==> src/rtl/enum_packer_pkg.sv <==
// Shared types for the enum packer: element encoding, FSM state types and
// the counter width helper.
package enum_packer_pkg;

    localparam int ELEM_WIDTH_DEF = 1;
    localparam int COUNT_DEF      = 2;

    // Element encoding; must stay identical to what the downstream cast
    // stage expects for EnumA/EnumB.
    typedef enum logic [0:0] {
        ELEM_A = 1'b0,
        ELEM_B = 1'b1
    } elem_e;

    typedef enum logic {
        ACC_EMPTY = 1'b0,
        ACC_FILL  = 1'b1
    } acc_state_e;

    typedef enum logic {
        OUT_IDLE = 1'b0,
        OUT_HOLD = 1'b1
    } out_state_e;

    // Counters must be able to represent COUNT itself (o_count reaches COUNT).
    function automatic int cnt_width(input int count);
        return $clog2(count + 1);
    endfunction

endpackage

==> src/rtl/enum_packer_out_reg.sv <==
// Output holding register for the enum packer. Holds one packed word and
// presents it with a valid/ready handshake towards the cast stage.
//
//   state    | meaning
//   ---------+-------------------------------------------------------------
//   OUT_IDLE | no word pending; data/count keep the last word sent
//   OUT_HOLD | word pending on data_o/count_o until ready_i is seen
module enum_packer_out_reg
    import enum_packer_pkg::*;
#(
    parameter int WORD_W    = 2,
    parameter int CNT_WIDTH = 2
) (
    input  logic                 i_clk,
    input  logic                 i_rst_n,
    input  logic                 load_i,
    input  logic [WORD_W-1:0]    word_i,
    input  logic [CNT_WIDTH-1:0] count_i,
    input  logic                 ready_i,
    output logic                 valid_o,
    output logic [WORD_W-1:0]    data_o,
    output logic [CNT_WIDTH-1:0] count_o,
    output logic                 ready_o
);

    out_state_e           state_q, state_d;
    logic [WORD_W-1:0]    data_q, data_d;
    logic [CNT_WIDTH-1:0] count_q, count_d;

    // Next state and register load; a load always wins over a drain so that
    // a transfer and a new word in the same cycle stay in OUT_HOLD.
    always_comb begin
        state_d = state_q;
        data_d  = data_q;
        count_d = count_q;
        unique case (state_q)
            OUT_IDLE: begin
                if (load_i) begin
                    state_d = OUT_HOLD;
                    data_d  = word_i;
                    count_d = count_i;
                end
            end
            OUT_HOLD: begin
                if (load_i) begin
                    data_d  = word_i;
                    count_d = count_i;
                end else if (ready_i) begin
                    state_d = OUT_IDLE;
                end
            end
            default: state_d = OUT_IDLE;
        endcase
    end

    // State and holding register.
    always_ff @(posedge i_clk or negedge i_rst_n) begin
        if (!i_rst_n) begin
            state_q <= OUT_IDLE;
            data_q  <= '0;
            count_q <= '0;
        end else begin
            state_q <= state_d;
            data_q  <= data_d;
            count_q <= count_d;
        end
    end

    assign valid_o = (state_q == OUT_HOLD);
    assign data_o  = data_q;
    assign count_o = count_q;
    // Upstream may only push while this slot is free or being drained.
    assign ready_o = !valid_o || ready_i;

    // A new word can only arrive when the slot can take it.
    a_load_when_ready: assert property (
        @(posedge i_clk) disable iff (!i_rst_n) load_i |-> ready_o);

    // A stalled word must not change under the consumer.
    a_hold_stable: assert property (
        @(posedge i_clk) disable iff (!i_rst_n)
        (valid_o && !ready_i) |=> (valid_o && $stable(data_o) && $stable(count_o)));

endmodule

==> src/rtl/enum_packer.sv <==
// Enum packer: collects COUNT narrow enum elements into one word for the
// enum-cast stage. A last-marker closes a partial word, zero-padded.
//
//   state     | meaning
//   ----------+------------------------------------------------------------
//   ACC_EMPTY | accumulator empty, acc_cnt == 0
//   ACC_FILL  | partial word held, 0 < acc_cnt < COUNT
module enum_packer
    import enum_packer_pkg::*;
#(
    parameter  int ELEM_WIDTH = ELEM_WIDTH_DEF,
    parameter  int COUNT      = COUNT_DEF,
    localparam int CNT_WIDTH  = cnt_width(COUNT)
) (
    input  logic                        i_clk,
    input  logic                        i_rst_n,
    input  logic                        i_valid,
    output logic                        o_ready,
    input  logic [ELEM_WIDTH-1:0]       i_data,
    input  logic                        i_last,
    output logic                        o_valid,
    input  logic                        i_ready,
    output logic [ELEM_WIDTH*COUNT-1:0] o_data,
    output logic [CNT_WIDTH-1:0]        o_count
);

    localparam int                   WORD_W    = ELEM_WIDTH * COUNT;
    localparam logic [CNT_WIDTH-1:0] LAST_SLOT = CNT_WIDTH'(COUNT - 1);

    acc_state_e           acc_state_q, acc_state_d;
    logic [WORD_W-1:0]    acc_q, acc_d;
    logic [CNT_WIDTH-1:0] acc_cnt_q, acc_cnt_d;

    logic                 out_ready;
    logic                 accept;
    logic                 completing;
    logic [WORD_W-1:0]    merged;
    logic [CNT_WIDTH-1:0] merged_cnt;

    assign accept     = i_valid && out_ready;
    assign completing = accept && (i_last || (acc_cnt_q == LAST_SLOT));
    assign merged_cnt = acc_cnt_q + CNT_WIDTH'(1);
    assign o_ready    = out_ready;

    // Current accumulator with the incoming element dropped into slot
    // acc_cnt; slots above it are still zero, which gives the padding.
    always_comb begin
        merged = acc_q;
        for (int k = 0; k < COUNT; k++) begin
            if (acc_cnt_q == CNT_WIDTH'(k)) begin
                merged[k*ELEM_WIDTH +: ELEM_WIDTH] = i_data;
            end
        end
    end

    // Accumulator next state: fill on plain beats, empty on a completing beat.
    always_comb begin
        acc_state_d = acc_state_q;
        acc_d       = acc_q;
        acc_cnt_d   = acc_cnt_q;
        unique case (acc_state_q)
            ACC_EMPTY, ACC_FILL: begin
                if (completing) begin
                    acc_state_d = ACC_EMPTY;
                    acc_d       = '0;
                    acc_cnt_d   = '0;
                end else if (accept) begin
                    acc_state_d = ACC_FILL;
                    acc_d       = merged;
                    acc_cnt_d   = merged_cnt;
                end
            end
            default: begin
                acc_state_d = ACC_EMPTY;
                acc_d       = '0;
                acc_cnt_d   = '0;
            end
        endcase
    end

    // Accumulator registers.
    always_ff @(posedge i_clk or negedge i_rst_n) begin
        if (!i_rst_n) begin
            acc_state_q <= ACC_EMPTY;
            acc_q       <= '0;
            acc_cnt_q   <= '0;
        end else begin
            acc_state_q <= acc_state_d;
            acc_q       <= acc_d;
            acc_cnt_q   <= acc_cnt_d;
        end
    end

    enum_packer_out_reg #(
        .WORD_W    (WORD_W),
        .CNT_WIDTH (CNT_WIDTH)
    ) u_out_reg (
        .i_clk   (i_clk),
        .i_rst_n (i_rst_n),
        .load_i  (completing),
        .word_i  (merged),
        .count_i (merged_cnt),
        .ready_i (i_ready),
        .valid_o (o_valid),
        .data_o  (o_data),
        .count_o (o_count),
        .ready_o (out_ready)
    );

    // The slot index never reaches COUNT; a completing beat resets it first.
    a_cnt_range: assert property (
        @(posedge i_clk) disable iff (!i_rst_n) acc_cnt_q <= LAST_SLOT);

    // State and count must agree on emptiness.
    a_state_cnt: assert property (
        @(posedge i_clk) disable iff (!i_rst_n)
        (acc_state_q == ACC_EMPTY) == (acc_cnt_q == '0));

endmodule

==> config.mk <==
export PLATFORM = ihp-sg13g2
export DESIGN_NAME = enum_packer
export DESIGN_NICKNAME = d
export VERILOG_FILES = /design/src/rtl/enum_packer_pkg.sv /design/src/rtl/enum_packer_out_reg.sv /design/src/rtl/enum_packer.sv
export SDC_FILE = /design/constraint.sdc
export NUM_CORES = 1
export LEC_CHECK = 0
export BUFFER_PORTS_ARGS = -buffer_cell sg13g2_buf_2
export CORE_AREA = 25 25 88 91
export DETAILED_ROUTE_END_ITERATION = 8
export DIE_AREA = 0 0 113 116
export PLACE_DENSITY_LB_ADDON = 0.15
export SLEW_MARGIN = 10
export SYNTH_ARGS = -nofsm -noshare
export SYNTH_HDL_FRONTEND = slang
export SYNTH_SLANG_ARGS = --single-unit
export TNS_END_PERCENT = 1
==> constraint.sdc <==
create_clock -name i_clk -period 1 [get_ports i_clk]
set_input_delay 0.05 -clock i_clk [delete_from_list [all_inputs] [get_ports i_clk]]
set_output_delay 0.05 -clock i_clk [all_outputs]
set_load 0.02 [all_outputs]
# After elaboration in Yosys (flattened, before gate mapping)
# Index checks and enable logic that the tools add are counted.
# totals
out_inout_bits,6
in_bits,6
register_bits,9
# classes
eq_ne,1
bitwise_logic,1
reduce_logical,7
addsub,1
n_mux,12
# ops
op,count
$mux 2,6
$mux 1,5
$add 2x1->2 const B,1
$eq 2x1->1 const B,1
$logic_and 1x1->1,2
$logic_not 2->1,1
$logic_or 1x1->1,2
$pmux 1 s2,1
$reduce_bool 2->1,1
$logic_not 1->1,1
$not 1->1,1

# Depth between registers and ports, before layout
# Gate-level depths: netlist of run 1.
# depth
word_depth,6
ltp_mapped,4
ltp_nobuf,4

# Hierarchy
# From an unflattened synthesis of run 1, not the netlist that was laid out.
# unflattened
hier_cells,36
area_unflattened_um2,731.2
# by_module_without_submodules
mod,seq_area_each_um2,instances,area_each_um2,cells_each
enum_packer,196.0,1,395.5,25
enum_packer_out_reg,244.9,1,335.7,11

# Worst setup path before layout of run 1
# Ideal clock, no wire load.
# synth_timing
path_type,flip-flop to flip-flop
from,register acc_cnt_q[1]
to,"register u_out_reg.count_q[0], in the netlist u_out_reg.count_o[0]"
setup_ps,122
stages_incl_launch_ff,5
path_slack_ps,140
arrival_ps,738
cell_sequence,dfrbpq_1 > nand2b_2 > a221oi_1 > buf_2 > mux2_1
# synth_via
elab_chain_len,3
# synth_lines
element,line_no,source
"start, declared",enum_packer.sv:32,"logic [CNT_WIDTH-1:0] acc_cnt_q, acc_cnt_d;"
"start signal, assigned",enum_packer.sv:90,acc_cnt_q <= acc_cnt_d;
$eq 2x1->1,enum_packer.sv:41,assign completing = accept && (i_last || (acc_cnt_q == LAST_SLOT));
$logic_or 1x1->1,enum_packer.sv:41,
$logic_and 1x1->1,enum_packer.sv:41,
"end signal, assigned",enum_packer_out_reg.sv:65,count_q <= count_d;
"end, declared",enum_packer_out_reg.sv:28,"logic [CNT_WIDTH-1:0] count_q, count_d;"
# No other way between the ends.
# A chain may end at the register's enable or synchronous reset.

# Worst setup path after layout of run 1
# layout_timing
from,register acc_cnt_q[1]
to,"register u_out_reg.count_q[1], in the netlist u_out_reg.count_o[1]"
# layout_via
elab_chain_len,3
word_cells_on_any_way,5
classes_between,add/sub (1); eq/ne (1); mux (1); reduce/logical (2)
# layout_lines
element
branches (longest 3 deep; another with $add 2x1->2)
# Several ways; the timed one is not identified. The select of a mux whose other input is x is not followed.

==> results.sh, run 1 <==
export IMPL_grt_most_used_layer="Metal3"
export IMPL_synth_simple_area_share=0.1330
export IMPL_report_final_slew_viol_count=0
export IMPL_post_route_period_util=0.9152
export IMPL_rd_place_congestion=0.4923
export IMPL_vias=306
export IMPL_synth_mux_area_frac=0.1663
export IMPL_use_metal4=0
export IMPL_leakagePower_nw=195.7
export IMPL_pin_count_of_the_biggest_net_entering_global_routing=9
export IMPL_vias_per_cell=5.464
export IMPL_syn_area_um2=763.9
export IMPL_maxSlewHeadroom=0.9094
export IMPL_post_route_cells_drive_above_1_share=0.2679
export IMPL_grtUsageTotal=0.01699
export IMPL_path_max_fanout=6
export IMPL_layout_cells_most_common_list="sg13g2_buf_2 (14), sg13g2_dfrbpq_1 (9), sg13g2_inv_1 (7), sg13g2_mux2_1 (7)"
export IMPL_slowest_stage_cell_cp="sg13g2_mux2_1"
export IMPL_drv_cap=0
export IMPL_tritoncts="done"
export IMPL_clock_fmax_mhz=1093
export IMPL_setup_violations=0
export IMPL_synth_xor_area_share=0.01900
export IMPL_postCtsResizedCells=0
export IMPL_grt_first_pass_wirelength_mm=2.282
export IMPL_clkTransAtPathRegs_ns=0.05
export IMPL_synth_compound_gate_area_share=0.04988
export IMPL_floorplan_die_area_um2=13110
export IMPL_ys_ff_latch=9
export IMPL_worstSetupEndpointType="flip-flop"
export IMPL_most_used_flip_flop_cell_after_synthesis="sg13g2_dfrbpq_1"
export IMPL_global_route_overflow_total=0
export IMPL_grt_pass1_vias=407
export IMPL_synth_top_area_cell="sg13g2_dfrbpq_1"
export IMPL_yosysUniqueCellTypes=13
export IMPL_worst_path_largest_cell_delay_ns=0.19
export IMPL_clk_latency_ns=0.15
export IMPL_floorplan_initialDensity=0.1905
export IMPL_netlist_top_cells_area="sg13g2_dfrbpq_1 (58%), sg13g2_mux2_1 (17%), sg13g2_nor2b_1 (4.8%)"
export IMPL_coreArea_um2=4010
export IMPL_outcome="complete, no violations"
export IMPL_max_slew_worst_pin_slew_ns=0.2271
export IMPL_critPathKind="flip-flop to flip-flop"
export IMPL_vdd_ir_drop_max_uv=3677
export IMPL_avgSynthCellArea_um2=20.10
export IMPL_fill_cells=289
export IMPL_wl_mm=1.363
export IMPL_fp_dieH_um=116
export IMPL_yosys_warnings=1
export IMPL_rsz_0062_raised_after_global_routing="no"
export IMPL_cts_sink_count=9
export IMPL_grt_util_metal3=0.03751
export IMPL_detail_route_drc_violations=0
export IMPL_synth_seq_area_share=0.5772
export IMPL_cts_made_buffers=3
export IMPL_timing_final_hold_violations=0
export IMPL_floorplan_rows=17
export IMPL_htree_num_levels=1
export IMPL_detail_route_iter0_violations=2
export IMPL_timing_critical_path_cells="nand2b_2 > a221oi_1 > buf_1 > mux2_1"
export IMPL_crit_path_start_kind="flip-flop"
export IMPL_p_r_area_growth_vs_syn_pct=19.95
export IMPL_dr_pass1_iters=2
export IMPL_clk_root_buffer_cell="sg13g2_buf_2"
export IMPL_use_metal2=0.02918
export IMPL_layout_nets=63
export IMPL_grt_antenna_before_repair=0
export IMPL_power_per_cell_area_nw_per_um2=1103
export IMPL_synth_top_area_share=0.5772
export IMPL_required_worst_endpoint_ns=1.04
export IMPL_cts_setup_buffers=0
export IMPL_ctsLongestPathBuffers=2
export IMPL_place_port_buffers=11
export IMPL_fanout_violations=0
export IMPL_post_drt_wl_per_cell_um=24.34
export IMPL_min_tclk_post_route_ns=0.9152
export IMPL_die_w_um=113
export IMPL_critical_path_arrival_ns=0.96
export IMPL_clock_skew_final_ns=0.001039
export IMPL_syn_instance_count=38
export IMPL_ant_nets=0
export IMPL_diodes=0
export IMPL_synth_comb_area_leader="multiplexers"
export IMPL_worst_hold_path_type="input port to asynchronous set/reset pin"
export IMPL_tapcell_inserted=0
export IMPL_hpwlAfterDp_mm=1.109
export IMPL_num_io_pins=12
export IMPL_fin_setup_tns_ns=0
export IMPL_postSynthNetCount=44
export IMPL_post_cts_hold_fix_bufs=0
export IMPL_mostFrequentLayoutCell="sg13g2_buf_2"
export IMPL_power_mw=1.011
==> synth_stat cells, types with 2 or more instances <==
cell type and n:
sg13g2_a221oi_1 2, sg13g2_dfrbpq_1 9, sg13g2_mux2_1 7, sg13g2_nor2b_1 4
sg13g2_nor2_1 3, sg13g2_inv_1 6
==> critical path: cells and delay by family (launching register included) <==
| family | cells | cell delay, ns |
|---|---|---|
| compound gates | 1 | 0.14 |
| buf+inv | 1 | 0.18 |
| flops | 1 | 0.18 |
| mux | 1 | 0.19 |
| simple gates | 1 | 0.11 |
==> per-layer routing <==
metal | part of all wire | wire [um] | vias to the layer above
Metal1 | - | - | 168
Metal2 | 0.42 | 574 | 138
Metal3 | 0.58 | 789 | 0
Metal4 | 0 | 0 | 0
Metal5 | 0 | 0 | -
==> per-stage QoR <==
| stage | setup WS, ns | area, um2 | instances | hold slack (ns) | util |
|---|---|---|---|---|---|
| after detailed placement | 0.08835 | 883.6 | 52 | 0.2204 | 0.2204 |
| final | 0.08477 | 916.3 | 56 | 0.05739 | 0.2285 |
| after floorplan | 0.1403 | 763.9 | 38 | 0.1470 | - |
| after global placement | 0.1155 | 883.6 | 52 | 0.2166 | 0.2204 |
| after CTS | 0.06874 | 916.3 | 56 | 0.05178 | 0.2285 |
| after global routing | 0.004362 | 916.3 | 56 | 0.03432 | 0.2285 |
==> power by group <==
part	total, mW	internal (mW)	switching (mW)
logic	0.243	0.123	0.120
registers	0.631	0.603	0.0286
clock network	0.137	0.0625	0.0744
total	1.01	0.788	0.223
==> sequential cells by signal, indices dropped and copies added, names as in the netlist <==
name               count
acc_cnt_q              2
u_out_reg.valid_o      1
u_out_reg.count_o      2
acc_q                  2
u_out_reg.data_o       2
==> area by class of cell <==
cell class	instances	area, um2	share of cell area
sequential	9	440.9	0.4812
multi-input combinational	22	281.2	0.3069
timing repair buffer	15	128.8	0.1406
inverter	6	32.66	0.03564
clock buffer	3	27.22	0.02970
clock inverter	1	5.443	0.005941
==> path summary, 6_finish.rpt <==
kind / start / slack [ns] / end / cells past startpoint
min reg2reg: acc_q[1] / 0.29 / acc_q[1] / 1
min in group i_clk: i_valid / 0.07 / acc_q[0] / 3
min: i_rst_n / 0.06 / u_out_reg.valid_o / 1
max in group asynchronous: i_rst_n / 0.65 / u_out_reg.count_o[0] / 2
max: acc_cnt_q[1] / 0.08 / u_out_reg.count_o[1] / 4
max reg2reg: acc_cnt_q[1] / 0.08 / u_out_reg.count_o[1] / 4
==> cell families (layout without fill, tap and decap cells) <==
| kind of cell | Yosys count | count (layout) |
|---|---|---|
| AO/OA/AOI/OAI | 3 | 3 |
| multiplexers | 7 | 7 |
| XOR/XNOR | 1 | 1 |
| flip-flops | 9 | 9 |
| buffers and inverters | 7 | 25 |
| AND/OR/NAND/NOR | 11 | 11 |
(Power assumes the default switching activity.)
==> run 2, diff against run 1 <==
Settings changed: PLACE_DENSITY from default to 0.39, PLACE_DENSITY_LB_ADDON 0.15 to default, RECOVER_POWER from default to 50.
==> run 2 against run 1 <==
Fmax increased by 0.96%; clock power increased by 3%; global-route usage did not move; via count decreased by 3.9%; critical path depth unchanged; wire length is 2.0% higher; clock skew is essentially flat; highest routed layer unchanged.
==> results.sh, run 2 (synthesized netlist as in run 1, its figures left out) <==
export IMPL_outcome="complete, no violations"
export IMPL_clk_root_buffer_cell="sg13g2_buf_2"
export IMPL_ant_nets=0
export IMPL_slowest_stage_cell_cp="sg13g2_mux2_1"
export IMPL_leakagePower_nw=193.5
export IMPL_vdd_ir_drop_max_uv=2947
export IMPL_setup_violations=0
export IMPL_critPathKind="flip-flop to flip-flop"
export IMPL_path_max_fanout=6
export IMPL_tapcell_inserted=0
export IMPL_clock_skew_final_ns=0.001130
export IMPL_fin_setup_tns_ns=0
export IMPL_timing_final_hold_violations=0
export IMPL_rsz_0062_raised_after_global_routing="no"
export IMPL_required_worst_endpoint_ns=1.05
export IMPL_cts_sink_count=9
export IMPL_maxSlewHeadroom=0.9207
export IMPL_worst_hold_path_type="input port to flip-flop"
export IMPL_cts_setup_buffers=0
export IMPL_report_final_slew_viol_count=0
export IMPL_hold_worst_slack_ns=0.08098
export IMPL_internal_power_mw=0.7783
export IMPL_detail_route_drc_violations=0
export IMPL_power_per_cell_area_nw_per_um2=1105
export IMPL_critical_path_arrival_ns=0.95
export IMPL_worstSetupEndpointType="flip-flop"
export IMPL_grt_pass1_vias=362
export IMPL_power_switching_share=0.2248
export IMPL_worst_path_largest_cell_delay_ns=0.19
export IMPL_vias_per_cell=5.250
export IMPL_crit_path_start_kind="flip-flop"
export IMPL_dr_pass1_iters=3
export IMPL_ctsLongestPathBuffers=2
export IMPL_htree_num_levels=1
export IMPL_vias=294
export IMPL_floorplan_die_area_um2=13110
export IMPL_power_frac_seq=0.627
export IMPL_mostFrequentLayoutCell="sg13g2_buf_2"
export IMPL_timing_critical_path_cells="nand2b_2 > a221oi_1 > buf_1 > mux2_1"
export IMPL_post_route_cells_drive_above_1_share=0.1964
export IMPL_floorplan_rows=17
export IMPL_die_w_um=113
export IMPL_grt_antenna_before_repair=0
export IMPL_pin_count_of_the_biggest_net_entering_global_routing=8
export IMPL_layout_nets=63
export IMPL_postCtsResizedCells=0
export IMPL_post_route_period_util=0.9066
export IMPL_diodes=0
export IMPL_post_drt_wl_per_cell_um=24.82
export IMPL_layout_cells_most_common_list="sg13g2_buf_2 (10), sg13g2_dfrbpq_1 (9), sg13g2_buf_1 (8), sg13g2_inv_1 (7), sg13g2_mux2_1 (7)"
export IMPL_cts_made_buffers=3
export IMPL_detail_route_iter0_violations=5
export IMPL_fp_dieH_um=116
export IMPL_post_cts_hold_fix_bufs=0
export IMPL_max_slew_worst_pin_slew_ns=0.1989
export IMPL_clock_fmax_mhz=1103
export IMPL_place_port_buffers=11
export IMPL_clkTransAtPathRegs_ns=0.06
export IMPL_p_r_area_growth_vs_syn_pct=19.00
export IMPL_net_switching_power_mw=0.2257
export IMPL_tritoncts="done"
export IMPL_num_io_pins=12
export IMPL_wl_mm=1.390
export IMPL_grt_first_pass_wirelength_mm=2.217
export IMPL_clk_latency_ns=0.16
export IMPL_fanout_violations=0
export IMPL_floorplan_initialDensity=0.1905
export IMPL_global_route_overflow_total=0
export IMPL_grtUsageTotal=0.01699
export IMPL_rd_place_congestion=0.4710
export IMPL_drv_cap=0
export IMPL_power_share_clock=0.141
export IMPL_coreArea_um2=4010
export IMPL_hpwlAfterDp_mm=1.197
export IMPL_comb_power_share=0.232
export IMPL_min_tclk_post_route_ns=0.9066
==> run 2: changes by cell type in the layout (fill, tap and decap cells not counted) <==
cell	before	now
sg13g2_buf_1	4	8
sg13g2_buf_2	14	10
==> run 2: per-layer routing <==
| metal | global-route usage | routed length, um | up-vias |
|---|---|---|---|
| Metal5 | 0 | 0 | - |
| Metal4 | 0 | 0 | 0 |
| Metal3 | 0.03527 | 769 | 0 |
| Metal2 | 0.03200 | 621 | 124 |
| Metal1 | - | - | 170 |
==> run 2: final cells by class <==
class	instances	area [um2]
clock buffer	3	27.22
clock inverter	1	5.443
fill	296	3101
inverter	6	32.66
multi-input combinational	22	281.2
sequential	9	440.9
timing repair buffer	15	121.6
==> run 2: critical path: cells and delay by family (launching register included) <==
kind,cells,cell delay (ns)
AO/OA/AOI/OAI,1,0.14
buffers and inverters,1,0.18
flip-flops,1,0.18
multiplexers,1,0.19
AND/OR/NAND/NOR,1,0.11
==> run 2: final timing paths <==
path / from / to / slack [ns] / cells past startpoint
setup reg to reg: acc_cnt_q[1] / u_out_reg.data_o[1] / 0.09 / 4
max in group asynchronous: i_rst_n / u_out_reg.data_o[1] / 0.64 / 2
hold reg to reg: acc_q[1] / acc_q[1] / 0.28 / 1
min in group asynchronous: i_rst_n / acc_cnt_q[1] / 0.09 / 1
setup / recovery: acc_cnt_q[1] / u_out_reg.data_o[1] / 0.09 / 4
hold / removal: i_valid / acc_q[0] / 0.08 / 3
==> run 2: metrics by stage <==
stage	instances	power [mW]	utilization	instance area [um2]	setup WS, ns
after global routing	56	1.068	0.2267	909.0	0.03209
after CTS	56	1.035	0.2285	916.3	0.08408
final	56	1.004	0.2267	909.0	0.09343
after detailed placement	52	0.8950	0.2204	883.6	0.09253
after global placement	52	0.8971	0.2204	883.6	0.1214
after floorplan	38	0.7904	-	763.9	0.1403
==> run 2: power by group through the flow <==
stage          clock network [mW]  registers, mW  logic, mW
3_3_place_gp                    0          0.644      0.253
6_report                    0.141          0.630      0.233
3_5_place_dp                    0          0.641      0.254
5_1_grt                     0.169          0.639      0.260
2_1_floorplan                   0          0.683      0.108
4_1_cts                     0.147          0.634      0.253
==> run 3, diff against run 2 <==
Settings changed: HOLD_SLACK_MARGIN from default to 0.12.
==> run 3 against run 2 <==
Combinational power barely moved; wire length rose by 0.50%; first-iteration DRC count did not move; flip-flop and latch count did not move; sequential share of layout area fell by 1.5 points; highest routed layer unchanged.
==> results.sh, run 3 (synthesized netlist as in run 1, its figures left out) <==
export IMPL_worst_path_largest_cell_delay_ns=0.34
export IMPL_postCtsResizedCells=0
export IMPL_clock_skew_final_ns=0.001244
export IMPL_outcome="complete, no violations"
export IMPL_critPathKind="input port to flip-flop"
export IMPL_clk_latency_ns=0.16
export IMPL_grt_antenna_before_repair=0
export IMPL_cts_made_buffers=3
export IMPL_report_final_slew_viol_count=0
export IMPL_power_per_cell_area_nw_per_um2=1070
export IMPL_crit_path_start_kind="input port"
export IMPL_timing_critical_path_cells="dlygate4sd3_1 > buf_2 > inv_1 > a221oi_1 > buf_1 > mux2_1"
export IMPL_path_buf_inv=4
export IMPL_coreArea_um2=4010
export IMPL_layout_cells_most_common_list="sg13g2_buf_1 (10), sg13g2_dfrbpq_1 (9), sg13g2_buf_2 (8), sg13g2_inv_1 (7), sg13g2_mux2_1 (7)"
export IMPL_cts_setup_buffers=0
export IMPL_post_drt_wl_per_cell_um=24.09
export IMPL_place_port_buffers=11
export IMPL_setup_violations=0
export IMPL_tritoncts="done"
export IMPL_detail_route_drc_violations=0
export IMPL_tapcell_inserted=0
export IMPL_worstSetupEndpointType="flip-flop"
export IMPL_detail_route_metal4_wl_um=0
export IMPL_path_max_fanout=6
export IMPL_pin_count_of_the_biggest_net_entering_global_routing=8
export IMPL_clock_fmax_mhz=1060
export IMPL_clkTransAtPathRegs_ns=0.06
export IMPL_layout_nets=65
export IMPL_metal2Wirelength_um=636
export IMPL_utilization=0.2339
export IMPL_floorplan_die_area_um2=13110
export IMPL_dr_pass1_iters=3
export IMPL_drv_cap=0
export IMPL_power_mw=1.004
export IMPL_critical_path_arrival_ns=0.99
export IMPL_rd_place_congestion=0.4710
export IMPL_vias=298
export IMPL_floorplan_rows=17
export IMPL_fp_dieH_um=116
export IMPL_diodes=0
export IMPL_grt_pass1_vias=361
export IMPL_die_w_um=113
export IMPL_num_io_pins=12
export IMPL_slowest_stage_cell_cp="sg13g2_dlygate4sd3_1"
export IMPL_leakagePower_nw=192.5
export IMPL_ctsLongestPathBuffers=2
export IMPL_vias_per_cell=5.138
export IMPL_floorplan_initialDensity=0.1905
export IMPL_vdd_ir_drop_max_uv=2548
export IMPL_cpLargestDelayFamily="buffers and inverters"
export IMPL_grtUsageTotal=0.01691
export IMPL_worst_hold_path_type="input port to flip-flop"
export IMPL_clk_root_buffer_cell="sg13g2_buf_2"
export IMPL_post_route_cells_drive_above_1_share=0.1552
export IMPL_fill_cells=292
export IMPL_max_slew_worst_pin_slew_ns=0.1992
export IMPL_rsz_0062_raised_after_global_routing="no"
export IMPL_maxSlewHeadroom=0.9205
export IMPL_cts_sink_count=9
export IMPL_post_route_period_util=0.9432
export IMPL_detail_route_iter0_violations=5
export IMPL_required_worst_endpoint_ns=1.05
export IMPL_ant_nets=0
export IMPL_mostFrequentLayoutCell="sg13g2_buf_1"
export IMPL_min_tclk_post_route_ns=0.9432
export IMPL_grt_first_pass_wirelength_mm=2.217
export IMPL_wl_mm=1.397
export IMPL_timing_final_hold_violations=0
export IMPL_global_route_overflow_total=0
export IMPL_final_critical_path_setup_slack_ns=0.05685
export IMPL_post_cts_hold_fix_bufs=2
export IMPL_placement_setup_worst_slack_ns=0.09253
export IMPL_highest_layer="Metal3"
export IMPL_p_r_area_growth_vs_syn_pct=22.80
export IMPL_hpwlAfterDp_mm=1.197
export IMPL_routed_wl_metal3_um=761
export IMPL_fanout_violations=0
export IMPL_fin_setup_tns_ns=0
export IMPL_hold_worst_slack_ns=0.1353
export IMPL_htree_num_levels=1
[run 3: power by group]
part / switching (mW) / internal (mW)
Clock: 0.0786 / 0.0626
Combinational: 0.120 / 0.113
Sequential: 0.0274 / 0.602
Total: 0.226 / 0.777
[run 3: final timing paths]
kind	start	to	slack, ns	cells after the start
max	i_valid	u_out_reg.data_o[1]	0.06	6
min	i_last	acc_cnt_q[0]	0.14	3
max reg2reg	acc_cnt_q[1]	u_out_reg.data_o[1]	0.09	4
min reg2reg	acc_q[1]	acc_q[1]	0.28	1
max in group asynchronous	i_rst_n	u_out_reg.data_o[1]	0.28	3
min in group asynchronous	i_rst_n	acc_cnt_q[1]	0.45	2
[run 3: per-layer routing]
metal,vias to the layer above,GRT usage
Metal5,-,0
Metal4,0,0
Metal3,0,0.03471
Metal2,124,0.03235
Metal1,174,-
[run 3: final cells by class]
class / count / area, um2 / area share
inverter: 6 / 32.66 / 0.03482
sequential: 9 / 440.9 / 0.4700
multi-input combinational: 22 / 281.2 / 0.2998
timing repair buffer: 17 / 150.6 / 0.1605
clock inverter: 1 / 5.443 / 0.005803
clock buffer: 3 / 27.22 / 0.02901
[run 3: worst register-to-register path, stage by stage (launching register included)]
cell	delay (ns)
sg13g2_dfrbpq_1	0.18
sg13g2_nand2b_2	0.11
sg13g2_a221oi_1	0.14
sg13g2_buf_1	0.18
sg13g2_mux2_1	0.19
[run 3: per-stage QoR]
stage,std cells,instance area [um2]
2_1_floorplan,38,763.9
3_3_place_gp,52,883.6
3_5_place_dp,52,883.6
4_1_cts,58,948.9
5_1_grt,58,938.0
6_report,58,938.0
